[config.mk]
export PLATFORM = asap7
export DESIGN_NAME = cpu_sequencer
export DESIGN_NICKNAME = d
export VERILOG_FILES = /design/src/rtl/cpu_sequencer_pkg.sv /design/src/rtl/cpu_sequencer_ir.sv /design/src/rtl/cpu_sequencer.sv
export SDC_FILE = /design/constraint.sdc
export NUM_CORES = 1
export LEC_CHECK = 0
export BUFFER_PORTS_ARGS = -buffer_cell BUFx2_ASAP7_75t_R
export CORE_MARGIN = 0.75
export CORE_UTILIZATION = 53
export CORNER = WC
export CTS_CLUSTER_SIZE = 10
export DETAILED_ROUTE_END_ITERATION = 7
export PLACE_DENSITY = 0.81
export SLEW_MARGIN = 20
export SYNTH_ARGS = -nofsm -noshare
export SYNTH_HDL_FRONTEND = slang
export SYNTH_SLANG_ARGS = --single-unit
[constraint.sdc]
# times in ps, capacitances in fF
create_clock -name CLK -period 440 [get_ports CLK]
set_input_delay 44 -clock CLK [delete_from_list [all_inputs] [get_ports CLK]]
set_output_delay 44 -clock CLK [all_outputs]
set_load 3 [all_outputs]
[src/rtl/cpu_sequencer_pkg.sv]
// Shared definitions for the MU0 control sequencer and the instruction decoder.
// Contents:
//   OP_* constants  4-bit opcodes 0x0-0xA; codes 0xB-0xF are illegal and
//                   execute as a NOP.
//   state_e         the sequencer states.
//   needs_exec2()   1 for opcodes that use a second execute cycle.
package cpu_sequencer_pkg;

  localparam logic [3:0] OP_LDA = 4'h0;
  localparam logic [3:0] OP_STA = 4'h1;
  localparam logic [3:0] OP_ADD = 4'h2;
  localparam logic [3:0] OP_SUB = 4'h3;
  localparam logic [3:0] OP_JMP = 4'h4;
  localparam logic [3:0] OP_JGE = 4'h5;
  localparam logic [3:0] OP_JNE = 4'h6;
  localparam logic [3:0] OP_STP = 4'h7;
  localparam logic [3:0] OP_LDI = 4'h8;
  localparam logic [3:0] OP_LSL = 4'h9;
  localparam logic [3:0] OP_LSR = 4'hA;

  typedef enum logic [1:0] {
    S_FETCH = 2'd0,
    S_EXEC1 = 2'd1,
    S_EXEC2 = 2'd2,
    S_HALT  = 2'd3
  } state_e;

  // Memory-operand arithmetic and loads take a second execute cycle.
  function automatic logic needs_exec2(input logic [3:0] op);
    return (op == OP_LDA) || (op == OP_ADD) || (op == OP_SUB);
  endfunction

endpackage

[src/rtl/cpu_sequencer_ir.sv]
// cpu_ir: the instruction register. It is a DATA_W-wide load-enable register
// with an asynchronous active-low reset. Its output is split into the opcode
// field and the operand field.
// Ports:
//   clk, rst_n  clock, async active-low reset (clears the register to 0)
//   load        capture d on the rising edge
//   d           instruction word
//   op          d[DATA_W-1:DATA_W-4] as last captured
//   operand     d[DATA_W-5:0] as last captured
module cpu_ir #(
  parameter int unsigned DATA_W = 16
) (
  input  logic              clk,
  input  logic              rst_n,
  input  logic              load,
  input  logic [DATA_W-1:0] d,
  output logic [3:0]        op,
  output logic [DATA_W-5:0] operand
);

  logic [DATA_W-1:0] ir_q;

  always_ff @(posedge clk or negedge rst_n) begin
    if (!rst_n) begin
      ir_q <= '0;
    end else if (load) begin
      ir_q <= d;
    end
  end

  assign op      = ir_q[DATA_W-1:DATA_W-4];
  assign operand = ir_q[DATA_W-5:0];

endmodule

[src/rtl/cpu_sequencer.sv]
// cpu_sequencer: the MU0 control sequencer. It latches instruction words into
// the IR and drives the one-hot phase strobes that the decoder consumes. Each
// opcode gets one or two execute cycles. The sequencer halts on STP and
// counts retired instructions.
// Ports:
//   CLK, RST_N   clock, async active-low reset
//   RUN          1 lets the sequencer leave FETCH; 0 pauses it in FETCH
//   MEM_Q        memory read data; holds the instruction word during FETCH
//   FETCH/EXEC1/EXEC2  registered phase strobes; all are 0 once halted
//   OP, OPERAND  IR fields for the decoder
//   IR_LOAD      1 in the cycle in which IR captures MEM_Q
//   HALTED       sticky; set when STP retires
//   INSTR_CNT    retired-instruction count; wraps modulo 2^CNT_W
module cpu_sequencer
  import cpu_sequencer_pkg::*;
#(
  parameter int unsigned DATA_W = 16,
  parameter int unsigned CNT_W  = 16
) (
  input  logic              CLK,
  input  logic              RST_N,
  input  logic              RUN,
  input  logic [DATA_W-1:0] MEM_Q,
  output logic              FETCH,
  output logic              EXEC1,
  output logic              EXEC2,
  output logic [3:0]        OP,
  output logic [DATA_W-5:0] OPERAND,
  output logic              IR_LOAD,
  output logic              HALTED,
  output logic [CNT_W-1:0]  INSTR_CNT
);

  state_e           state_q;
  logic             fetch_q;
  logic             exec1_q;
  logic             exec2_q;
  logic             halted_q;
  logic [CNT_W-1:0] cnt_q;

  // Gating with RST_N keeps IR_LOAD low while reset is held, whatever RUN is.
  assign IR_LOAD = (state_q == S_FETCH) && RUN && RST_N;

  cpu_ir #(
    .DATA_W(DATA_W)
  ) u_ir (
    .clk    (CLK),
    .rst_n  (RST_N),
    .load   (IR_LOAD),
    .d      (MEM_Q),
    .op     (OP),
    .operand(OPERAND)
  );

  // The strobes are registered alongside the state. This keeps them
  // glitch-free for the decoder.
  always_ff @(posedge CLK or negedge RST_N) begin
    if (!RST_N) begin
      state_q  <= S_FETCH;
      fetch_q  <= 1'b1;
      exec1_q  <= 1'b0;
      exec2_q  <= 1'b0;
      halted_q <= 1'b0;
      cnt_q    <= '0;
    end else begin
      case (state_q)
        S_FETCH: begin
          if (RUN) begin
            state_q <= S_EXEC1;
            fetch_q <= 1'b0;
            exec1_q <= 1'b1;
          end
        end
        S_EXEC1: begin
          exec1_q <= 1'b0;
          if (needs_exec2(OP)) begin
            state_q <= S_EXEC2;
            exec2_q <= 1'b1;
          end else if (OP == OP_STP) begin
            state_q  <= S_HALT;
            halted_q <= 1'b1;
            cnt_q    <= cnt_q + CNT_W'(1);
          end else begin
            state_q <= S_FETCH;
            fetch_q <= 1'b1;
            cnt_q   <= cnt_q + CNT_W'(1);
          end
        end
        S_EXEC2: begin
          state_q <= S_FETCH;
          exec2_q <= 1'b0;
          fetch_q <= 1'b1;
          cnt_q   <= cnt_q + CNT_W'(1);
        end
        S_HALT: begin
          state_q <= S_HALT;
        end
        default: begin
          state_q <= S_FETCH;
          fetch_q <= 1'b1;
          exec1_q <= 1'b0;
          exec2_q <= 1'b0;
        end
      endcase
    end
  end

  assign FETCH     = fetch_q;
  assign EXEC1     = exec1_q;
  assign EXEC2     = exec2_q;
  assign HALTED    = halted_q;
  assign INSTR_CNT = cnt_q;

endmodule
Word-level counts from Yosys, hierarchy flattened
Cells that the tools add are included.
{"block": "word_totals", "reg_bits": 38, "output_inout_bits": 37}
{"block": "op_classes", "addsub": 1, "eq_ne": 10, "n_mux": 14, "bitwise": 1, "reduce_logical": 14}
{"operator": "$pmux 16 s2", "count": 1}
{"operator": "$add 16x1->16 const B", "count": 1}
{"operator": "$mux 16", "count": 1}
{"operator": "$eq 4x2->1 const B", "count": 2}
{"operator": "$ne 2x2->1 const B", "count": 4}
{"operator": "$pmux 2 s4", "count": 1}
{"operator": "$mux 2", "count": 3}
{"operator": "$reduce_and 2->1", "count": 3}
{"operator": "$mux 1", "count": 5}
{"operator": "$eq 2x2->1 const B", "count": 2}
{"operator": "$eq 4x3->1 const B", "count": 1}
{"operator": "$logic_not 4->1", "count": 1}
{"operator": "$pmux 1 s2", "count": 2}
{"operator": "$reduce_and 4->1", "count": 1}
{"operator": "$reduce_bool 2->1", "count": 2}
{"operator": "$pmux 1 s3", "count": 1}
{"operator": "$reduce_and 3->1", "count": 1}
{"operator": "$reduce_bool 3->1", "count": 1}
{"operator": "$eq 2x1->1 const B", "count": 1}
{"operator": "$logic_and 1x1->1", "count": 2}
{"operator": "$logic_not 2->1", "count": 1}
{"operator": "$logic_or 1x1->1", "count": 2}
{"operator": "$not 1->1", "count": 1}

Depth between registers and ports, before layout
Gate-level depths: netlist of run 1.
{"block": "logic_depth", "ltp_word": 5, "mapped_depth": 6}

Cells and area by module
From an unflattened synthesis of run 1, not the netlist that was laid out.
{"block": "hier_totals", "hier_cells": 173, "area_unflattened_um2": 26.696}
{"module": "cpu_sequencer", "n_inst": 1, "cells_per_inst": 105, "area_each_um2": 16.300, "seq_area_each_um2": 8.340}
{"module": "cpu_ir", "n_inst": 1, "cells_per_inst": 68, "area_each_um2": 10.396, "seq_area_each_um2": 6.065}

Worst setup path before layout of run 1
Ideal clock, no wire load.
{"block": "synth_timing", "path_kind": "register to register", "startpoint": "register cnt_q[1] (netlist: INSTR_CNT[1])", "endpoint": "register cnt_q[15] (netlist: INSTR_CNT[15])", "setup_time_ps": 38.6, "arrival_ps": 373.9, "required_time_ps": 401.4, "path_slack_ps": 27.5, "path_stages_with_launch": 6, "path_buffers": 1, "path_cell_list": "DFFASRHQNx1 > OR5x1 > BUFx6f > OR4x1 > OR4x1 > XNOR2x1"}
{"block": "synth_between", "elab_chain_len": 3}
{"item": "start, declared", "line_no": "cpu_sequencer.sv:39", "text": "logic [CNT_W-1:0] cnt_q;"}
{"item": "start signal, assigned", "line_no": "cpu_sequencer.sv:82", "text": "cnt_q <= cnt_q + CNT_W'(1);"}
{"item": "start signal, assigned", "line_no": "cpu_sequencer.sv:86", "text": "cnt_q <= cnt_q + CNT_W'(1);"}
{"item": "start signal, assigned", "line_no": "cpu_sequencer.sv:93", "text": "cnt_q <= cnt_q + CNT_W'(1);"}
{"item": "$add 16x1->16 (*)", "line_no": "cpu_sequencer.sv:82, cpu_sequencer.sv:86, cpu_sequencer.sv:93"}
{"item": "$mux 16", "line_no": "cpu_sequencer.sv:76", "text": "if (needs_exec2(OP)) begin"}
{"item": "$pmux 16 s2 (*)", "line_no": "cpu_sequencer.sv:66", "text": "case (state_q)"}
Mark *: on every way between the ends. The rest lies on a longest branch, timed or not. The select of a mux whose other input is x is not followed.
A chain may end at the register's enable or synchronous reset.

Worst setup path after layout of run 1
{"block": "layout_timing", "startpoint": "register state_q[0]", "endpoint": "output IR_LOAD"}
{"block": "layout_between", "elab_chain_len": 3}
{"item": "start, declared", "line_no": "cpu_sequencer.sv:34", "text": "state_e state_q;"}
{"item": "start signal, assigned", "line_no": "cpu_sequencer.sv:59", "text": "state_q <= S_FETCH;"}
{"item": "start signal, assigned", "line_no": "cpu_sequencer.sv:69", "text": "state_q <= S_EXEC1;"}
{"item": "start signal, assigned", "line_no": "cpu_sequencer.sv:77", "text": "state_q <= S_EXEC2;"}
{"item": "$logic_not 2->1", "line_no": "cpu_sequencer.sv:42", "text": "assign IR_LOAD = (state_q == S_FETCH) && RUN && RST_N;"}
{"item": "$logic_and 1x1->1 (2 in series)", "line_no": "cpu_sequencer.sv:42"}
{"item": "end, declared", "line_no": "cpu_sequencer.sv:29", "text": "output logic IR_LOAD,"}
Every way passes these cells.

==> results.yml, run 1 <==
job:
  drv_cap: 0
finish:
  diodes: 0
  final_common_cell: "BUFx2"
  multi_input_area_um2: 9.127
  layout-drive-gt1-share_pct: 40.00
  layout_common_cells: "85 x BUFx2, 38 x DFFASRHQNx1, 38 x TIEHIx1, 38 x INVx1"
  area.sequential_um2: 14.41
  syn_to_final_growth_pct: 36.25
  n_fill_cell: 244
  final_nets: 308
synth:
  netlist-cell-type-count: 26
  yosys_warnings: 1
  synthesis.area_um2: 25.82
  synth_seq_area_share_pct: 55.79
  syn_inst: 169
  ys_ff_latch: 38
  syn_avg_cell_area_um2: 0.1528
placed_design:
  dp_hpwl_um: 340.4
  port_buffers: 55
  gp_congestion: 0.5335
worst_setup_path:
  reg2reg_from: "state_q[0]"
  worstSetupEndpointType: "primary output"
  rr_worst_depth: 6
  startpoint_type: "register"
  rrSetupSlack_ps: 15
  crit_fanout: 33
  critPathArrivalTime_ps: 382
  worst_r2r_endpoint: "INSTR_CNT[4]"
  crit_type: "reg -> out"
  required_ps: 396
floorplanning:
  ios: 56
  core-area_um2: 47.02
  die-area_um2: 71.89
  fp-row-count: 25
  start_util_pct: 54.91
  die_x_um: 8.479
  die_h_um: 8.479
pwr:
  power_leakage_nw: 409.9
  cellPowerDensity_nw_per_um2: 3054
  fin_total_pwr_mw: 0.1074
  irDropWorstVdd_uv: 1430
global_route:
  grt_overflow: 0
  track_usage_pct: 8.750
  grt_pass1_wl_um: 771
  grt_pass1_vias: 1814
  grt_max_degree: 39
drt:
  vias: 1858
  ant_nets: 0
  drt_iter0_markers: 16
  wirelength_m2_um: 152
  wl_um: 459
  route.m4.wl_um: 40
  wl_per_cell_um: 1.350
  m3_length_um: 229
  drc: 0
  first_pass_iters: 3
  viasPerCell: 5.465
clock_network:
  clk_latency_ps: 80
  cts_root_buf: "BUFx2"
  cts_buffers: 5
  clk_path_buf_depth: 2
  clock-sinks: 38
  cts.clk_slew.worst_paths_ps: 57
  htree_num_levels: 2
  cts_tree: "done"
sta:
  tns_ps: 0
  setup_viol: 0
  relSlewSlack_pct: 46.89
  report.final.slew_viol_count: 0
  finalHoldViolations: 0
  worst_pin_slew_ps: 169.9
  finalCritPeriodShare_pct: 96.93
  min_period_ps: 426.5
  skew_ps: 8.652
  timing.fmax_ghz: 2.345
status:
  outcome: "finished, final reports clean"
min_path:
  hold_path_class: "in -> reg"
  hold_depth: 3
  holdCritStartpoint: "MEM_Q[0]"
  whs_endpoint: "u_ir.ir_q[0]"
[cells by family (layout without fill, tap and decap cells)]
| group | Yosys count | count (layout) | synth area share [%] |
|---|---|---|---|
| buf+inv | 45 | 129 | 8.696 |
| compound gates | 27 | 27 | 10.56 |
| xor+xnor | 13 | 13 | 8.244 |
| other cells | 1 | 38 | 0.1694 |
| flops | 38 | 38 | 55.79 |
| simple gates | 45 | 45 | 16.54 |
[state kept, by name, summed over array words and instances (netlist names)]
| signal | count |
|---|---|
| EXEC2 | 1 |
| EXEC1 | 1 |
| u_ir.ir_q | 16 |
| state_q | 2 |
| HALTED | 1 |
| FETCH | 1 |
| INSTR_CNT | 16 |
[per-stage QoR]
stage          utilization, %  instances  hold slack, ps  setup slack (ps)  instance area [µm²]
2_1_floorplan               -        206           1.158             27.51                27.44
3_3_place_gp            70.39        314           80.14             39.59                33.10
3_5_place_dp            70.39        314           80.40             34.13                33.10
4_1_cts                 74.39        338           2.183             7.905                34.98
5_1_grt                 74.82        340           3.785          -0.06598                35.18
6_report                74.82        340           10.27             13.52                35.18
[area by class of cell]
| cell class | instances | area share [%] |
|---|---|---|
| clock buffers | 6 | 1.533 |
| flip-flops and latches | 38 | 40.94 |
| repair buffers | 82 | 17.41 |
| clock inverters | 2 | 0.4144 |
| well taps | 50 | 4.144 |
| tie cells | 38 | 4.724 |
| multi-input cells | 85 | 25.94 |
| inverters | 39 | 4.890 |
[cells in the mapped netlist]
cell type / n / share of area (%)
OR5x2: 3 / 1.5
OR5x1: 2 / 0.90
NOR2x1: 15 / 5.1
OR3x1: 7 / 2.4
AND2x2: 4 / 1.4
NAND2x1: 6 / 2.0
OR2x2: 1 / 0.34
XNOR2x2: 10 / 6.2
INVx1: 38 / 6.4
AOI22x1: 1 / 0.56
OAI21x1: 4 / 1.8
AO22x1: 1 / 0.51
OR4x2: 3 / 1.4
BUFx3: 1 / 0.34
OA211x2: 2 / 0.90
TIEHIx1: 1 / 0.17
AOI21x1: 2 / 0.90
INVx2: 1 / 0.23
OR4x1: 3 / 1.2
BUFx2: 4 / 1.1
BUFx6f: 1 / 0.56
XNOR2x1: 3 / 2.0
DFFASRHQNx1: 38 / 56
AND4x1: 1 / 0.40
OA21x2: 2 / 0.79
AO21x1: 15 / 5.1
[layer usage]
metal,vias up,part of all wire (%),global-route usage (%)
M1,726,-,-
M2,980,33,17.90
M3,113,50,17.76
M4,39,8.7,2.864
M5,0,8.1,4.449
M6,0,0,0
M7,-,0,0
[critical path, cell delays in order (launching register included)]
cell and delay (ps):
DFFASRHQNx1 100, BUFx2 45, AND4x1 53, BUFx10 51, BUFx2 47
[worst max path at each step]
stage | from | endpoint | slack, ps | cells past startpoint
after global placement | u_ir.ir_q[13] | INSTR_CNT[4] | 40 | 5
after CTS | state_q[0] | IR_LOAD | 8 | 4
after detailed placement | u_ir.ir_q[13] | INSTR_CNT[4] | 34 | 5
after floorplan | INSTR_CNT[1] | INSTR_CNT[15] | 28 | 5
final | state_q[0] | IR_LOAD | 14 | 4
after global routing | state_q[0] | IR_LOAD | -0.07 | 4
[power breakdown]
part	switching, mW	total, mW	internal [mW]	leakage [nW]
Sequential	0	0.0561	0.0560	94.2
Clock	0.0265	0.0431	0.0167	10.1
Combinational	0.00458	0.00816	0.00327	306
Total	0.0311	0.107	0.0760	410
[timing repair]
action / 4_1_cts / 5_1_grt
resized for setup: 1 / 2
hold endpoints to repair: 17 / 1
setup buffers: 0 / 1
endpoints found under the setup margin: 1 / 1
hold buffers: 16 / 1
No activity file was read; power rests on OpenSTA's default activity.
==> inputs of run 2 (changes only) <==
==> constraint.sdc (replaced) <==
# times in ps, capacitances in fF
create_clock -name CLK -period 450 [get_ports CLK]
set_input_delay 45 -clock CLK [delete_from_list [all_inputs] [get_ports CLK]]
set_output_delay 45 -clock CLK [all_outputs]
set_load 3 [all_outputs]
==> results.yml, run 2 (same netlist as run 1, synthesis figures left out) <==
status:
  outcome: "finished, final reports clean"
drt:
  first_pass_iters: 4
  wirelength_m2_um: 155
  drt_iter0_markers: 18
  wl_um: 465
  vias: 1895
  wl_per_cell_um: 1.352
  route.m4.wl_um: 41
  drc: 0
  m3_length_um: 234
  viasPerCell: 5.509
  ant_nets: 0
global_route:
  grt_overflow: 0
  grt_pass1_vias: 1885
  grt_pass1_wl_um: 770
  track_usage_pct: 8.700
  grt_max_degree: 38
sta:
  timing.fmax_ghz: 2.341
  rsz0062_at_grt: "no"
  worst_pin_slew_ps: 168.5
  tns_ps: 0
  min_period_ps: 427.2
  setup_viol: 0
  relSlewSlack_pct: 47.36
  skew_ps: 8.263
  report.final.slew_viol_count: 0
  finalCritPeriodShare_pct: 94.94
  finalHoldViolations: 0
pwr:
  power_leakage_nw: 417.4
  cellPowerDensity_nw_per_um2: 3152
  irDropWorstVdd_uv: 1118
floorplanning:
  start_util_pct: 54.91
  fp-row-count: 25
  die-area_um2: 71.89
  die_x_um: 8.479
  ios: 56
  die_h_um: 8.479
  core-area_um2: 47.02
worst_setup_path:
  startpoint_type: "register"
  crit_path_max_incr_delay_ps: 113
  required_ps: 503
  worst_r2r_endpoint: "INSTR_CNT[4]"
  critPathSlowestCell: "DFFASRHQNx1"
  crit_type: "reg -> reg"
  rr_worst_depth: 5
  reg2reg_from: "u_ir.ir_q[13]"
  crit_fanout: 16
  rrSetupSlack_ps: 23
  worstSetupEndpointType: "register"
  crit_chain: "INVx2 > OA211x2 > OA21x2 > OR5x2 > XNOR2x2"
  critPathArrivalTime_ps: 481
clock_network:
  clk_path_buf_depth: 2
  cts.clk_slew.worst_paths_ps: 56
  htree_num_levels: 2
  clock-sinks: 38
  cts_tree: "done"
  cts_root_buf: "BUFx2"
  clk_latency_ps: 80
  cts_buffers: 5
placed_design:
  dp_hpwl_um: 344.3
  port_buffers: 55
  gp_congestion: 0.5337
min_path:
  whs_endpoint: "u_ir.ir_q[10]"
  holdCritStartpoint: "MEM_Q[10]"
  hold_depth: 3
  hold_path_class: "in -> reg"
finish:
  final_util_pct: 75.69
  diodes: 0
  syn_to_final_growth_pct: 37.83
  layout-drive-gt1-share_pct: 41.16
  layout_common_cells: "88 x BUFx2, 38 x DFFASRHQNx1, 38 x TIEHIx1, 38 x INVx1"
  final_common_cell: "BUFx2"
  final_nets: 312
job:
  drv_cap: 0
[run 2: critical path, delay by kind of cell (launching register included)]
kind	cells	cell delay (ps)
buf+inv	1	18
compound gates	2	126
flops	1	113
xor+xnor	1	46
simple gates	1	94
[run 2: stage by stage]
step	hold slack (ps)	std cells	instance area (µm²)	total power, mW	setup WS [ps]
6_report	10.71	344	35.59	0.1122	22.78
5_1_grt	2.827	344	35.59	0.1161	3.378
4_1_cts	0.8583	342	35.41	0.1124	1.972
3_5_place_dp	40.96	315	33.15	0.06271	35.83
3_3_place_gp	40.96	315	33.15	0.06268	41.71
2_1_floorplan	2.158	206	27.44	0.05879	37.51
[run 2: power breakdown]
group          switching [mW]  internal, mW  total [mW]
clock                  0.0261        0.0229      0.0490
combinational         0.00452       0.00345     0.00828
sequential                  0        0.0548      0.0549
total                  0.0306        0.0812       0.112
[run 2: layout make-up]
cell class                 instances  area (µm²)
tie                               38       1.662
sequential                        38       14.41
clock buffer                       7      0.7436
tap                               50       1.458
inverter                          39       1.720
timing repair buffer              86       6.371
multi-input combinational         85       9.142
clock inverter                     1     0.08748
fill                             239       11.43
[run 2: timing repair]
action | CTS | global route
setup buffers | 0 | 1
hold buffers | 19 | 1
endpoints found under the hold margin | 18 | 1
resized for setup | 2 | 1
gates cloned | 0 | 0
endpoints found under the setup margin | 1 | 1
[run 2: worst max-delay path by stage]
stage / slack (ps) / end / start
floorplan: 38 / INSTR_CNT[15] / INSTR_CNT[1]
global placement: 42 / INSTR_CNT[4] / u_ir.ir_q[13]
detailed placement: 36 / INSTR_CNT[4] / u_ir.ir_q[13]
CTS: 2 / IR_LOAD / state_q[1]
global route: 3 / IR_LOAD / state_q[0]
finish: 23 / INSTR_CNT[4] / u_ir.ir_q[13]
[run 2: per-layer routing]
metal,vias to the layer above,global-route usage (%),part of all wire (%)
M1,733,-,-
M2,1014,17.89,33
M3,110,17.67,50
M4,38,2.745,8.8
M5,0,4.449,7.1
M6,0,0,0
M7,-,0,0
==> inputs of run 3 (changes only) <==
--- a/config.mk
+++ b/config.mk
@@ -5,13 +5,14 @@
 export SDC_FILE = /design/constraint.sdc
 export NUM_CORES = 1
 export LEC_CHECK = 0
+export ABC_AREA = 1
 export BUFFER_PORTS_ARGS = -buffer_cell BUFx2_ASAP7_75t_R
 export CORE_MARGIN = 0.75
-export CORE_UTILIZATION = 53
+export CORE_UTILIZATION = 55
 export CORNER = WC
 export CTS_CLUSTER_SIZE = 10
 export DETAILED_ROUTE_END_ITERATION = 7
-export PLACE_DENSITY = 0.81
+export PLACE_DENSITY = 0.82
 export SLEW_MARGIN = 20
 export SYNTH_ARGS = -nofsm -noshare
 export SYNTH_HDL_FRONTEND = slang
==> results.yml, run 3 <==
status:
  outcome: "finished, final reports clean"
floorplanning:
  die-area_um2: 81.25
  start_util_pct: 56.75
  die_h_um: 9.014
  die_x_um: 9.014
  fp-row-count: 27
  ios: 56
  core-area_um2: 54.72
finish:
  final_nets: 351
  diodes: 0
  multi_input_area_um2: 13.44
  final_common_cell: "BUFx2"
  layout-drive-gt1-share_pct: 33.93
  final_util_pct: 72.74
  n_fill_cell: 282
  area.sequential_um2: 14.41
  finalInstanceArea_um2: 39.80
  syn_to_final_growth_pct: 28.17
  layout_common_cells: "81 x BUFx2, 41 x INVx1, 38 x DFFASRHQNx1, 38 x TIEHIx1, 35 x NOR2x1"
clock_network:
  ctsResizeCount: 0
  clk_latency_ps: 80
  cts.clk_slew.worst_paths_ps: 56
  htree_num_levels: 2
  cts_tree: "done"
  cts_buffers: 5
  clock-sinks: 38
  cts_root_buf: "BUFx2"
  clk_path_buf_depth: 2
worst_setup_path:
  endpoint: "IR_LOAD"
  required_ps: 405
  rr_worst_depth: 8
  crit_type: "reg -> out"
  reg2reg_from: "state_q[0]"
  crit_start: "state_q[1]"
  critPathArrivalTime_ps: 386
  worstSetupEndpointType: "primary output"
  worst_r2r_endpoint: "INSTR_CNT[4]"
  startpoint_type: "register"
  crit_fanout: 8
  rrSetupSlack_ps: 35
drt:
  wl_per_cell_um: 1.388
  ant_nets: 0
  drt_iter0_markers: 41
  vias: 2114
  first_pass_iters: 4
  viasPerCell: 5.463
  wl_um: 537
  drc: 0
sta:
  rsz0062_at_grt: "no"
  tns_ps: 0
  setup_viol: 0
  finalCritPeriodShare_pct: 95.74
  worst_pin_slew_ps: 174.4
  worst_slack_ps: 19.17
  whs_ps: 9.795
  timing.fmax_ghz: 2.321
  relSlewSlack_pct: 45.49
  report.final.slew_viol_count: 0
  min_period_ps: 430.8
  skew_ps: 9.660
  finalHoldViolations: 0
pwr:
  irDropWorstVdd_uv: 3052
  p_seq_share_pct: 35.6
  cellInternalPower_mw: 0.2229
  power_leakage_nw: 372.5
  power_frac_clock_pct: 12.3
  swShare_pct: 43.87
  switchingPower_mw: 0.1745
  comb_power_share_pct: 52.1
  cellPowerDensity_nw_per_um2: 9993
global_route:
  grt_pass1_wl_um: 942
  grt_overflow: 0
  busiest_layer: "M3"
  track_usage_pct: 9.304
  grt_max_degree: 39
  m4_usage_pct: 3.547
  use_m2_pct: 19.19
  grt_pass1_vias: 2170
  use_m3_pct: 19.49
synth:
  yosys_warnings: 1
  async_flop_share_pct: 100.0
  netlist-cell-type-count: 29
  synthesis.area_um2: 31.06
  netlist_top_cells_area: "DFFASRHQNx1 46%, NOR2x1 9.9%, INVx1 5.8%"
  synth.most_common_cell: "INVx1"
  syn_inst: 216
  synth_top_area_cell: "DFFASRHQNx1"
  synth_seq_area_share_pct: 46.38
  synth_top_area_share_pct: 46.38
  synthTopCellsByCount: "41 x INVx1, 38 x DFFASRHQNx1, 35 x NOR2x1, 19 x AO21x1, 19 x NAND2x1"
  ys_ff_latch: 38
  synth_ff_type: "DFFASRHQNx1"
  syn_avg_cell_area_um2: 0.1438
placed_design:
  gp_congestion: 0.5459
  place_area_um2: 37.75
  port_buffers: 55
  place_ws_ps: 40.34
  dp_hpwl_um: 417.6
job:
  drv_cap: 0
min_path:
  hold_path_class: "in -> async"
[run 3: changes by cell type in the layout (fill, tap and decap cells not counted), moves of 4 or more]
| cell | before | now |
|---|---|---|
| AO21x1 | 15 | 19 |
| AOI21x1 | 2 | 8 |
| BUFx2 | 88 | 81 |
| NAND2x1 | 6 | 19 |
| NAND3x1 | 0 | 7 |
| NOR2x1 | 15 | 35 |
| NOR3x1 | 0 | 4 |
| OR3x1 | 7 | 0 |
| XNOR2x2 | 10 | 1 |
| XOR2x2 | 0 | 7 |
[run 3: logic make-up (layout without fill, tap and decap cells)]
kind of cell / after synthesis / after routing / synth area share (%)
buffers and inverters: 51 / 131 / 10.19
other: 1 / 38 / 0.1408
and+or+nand+nor: 79 / 79 / 26.15
AOI/OAI and AO/OA: 38 / 38 / 12.44
DFF: 38 / 38 / 46.38
xor gates and xnor gates: 9 / 9 / 4.695
[run 3: repair_timing]
| item | CTS | global route |
|---|---|---|
| endpoints found under the hold margin | 16 | 0 |
| setup buffers | 0 | 1 |
| hold buffers | 16 | 0 |
| setup endpoints to repair | 0 | 1 |
[run 3: final cells by class]
class                      instances  share of cell area [%]
tap                               54                   3.956
inverter                          45                   5.385
sequential                        38                   36.19
clock buffer                       8                   2.051
timing repair buffer              78                   14.47
tie                               38                   4.176
multi-input combinational        126                   33.77
[run 3: worst min path at each step]
stage | endpoint | cells after the start | startpoint | slack (ps)
floorplan | FETCH | 0 | RST_N | 2
detailed placement | HALTED | 1 | HALTED | 81
global route | u_ir.ir_q[9] | 3 | MEM_Q[9] | 5
global placement | u_ir.ir_q[13] | 2 | MEM_Q[13] | 81
CTS | HALTED | 2 | RST_N | 10
finish | HALTED | 2 | RST_N | 10
[run 3: worst max-delay path: stages, from the launching register on]
cell and delay [ps]:
DFFASRHQNx1 128, AND2x2 47, AND3x1 75, BUFx2 57
[run 3: metrics by stage]
step / total power [mW] / cells
6_report: 0.3977 / 387
5_1_grt: 0.4143 / 387
4_1_cts: 0.3980 / 386
3_5_place_dp: 0.3486 / 362
3_3_place_gp: 0.3453 / 362
2_1_floorplan: 0.3159 / 253
[run 3: layer usage]
metal / wire length, µm / vias up
M7: 0 / -
M6: 0 / 0
M5: 26 / 0
M4: 51 / 32
M3: 275 / 118
M2: 185 / 1125
M1: - / 839
[run 3: power groups by stage]
stage | logic [mW] | registers [mW] | clock network [mW]
global route | 0.219 | 0.144 | 0.0519
global placement | 0.202 | 0.143 | 0
floorplan | 0.176 | 0.140 | 0
CTS | 0.207 | 0.142 | 0.0491
finish | 0.207 | 0.142 | 0.0488
detailed placement | 0.205 | 0.144 | 0
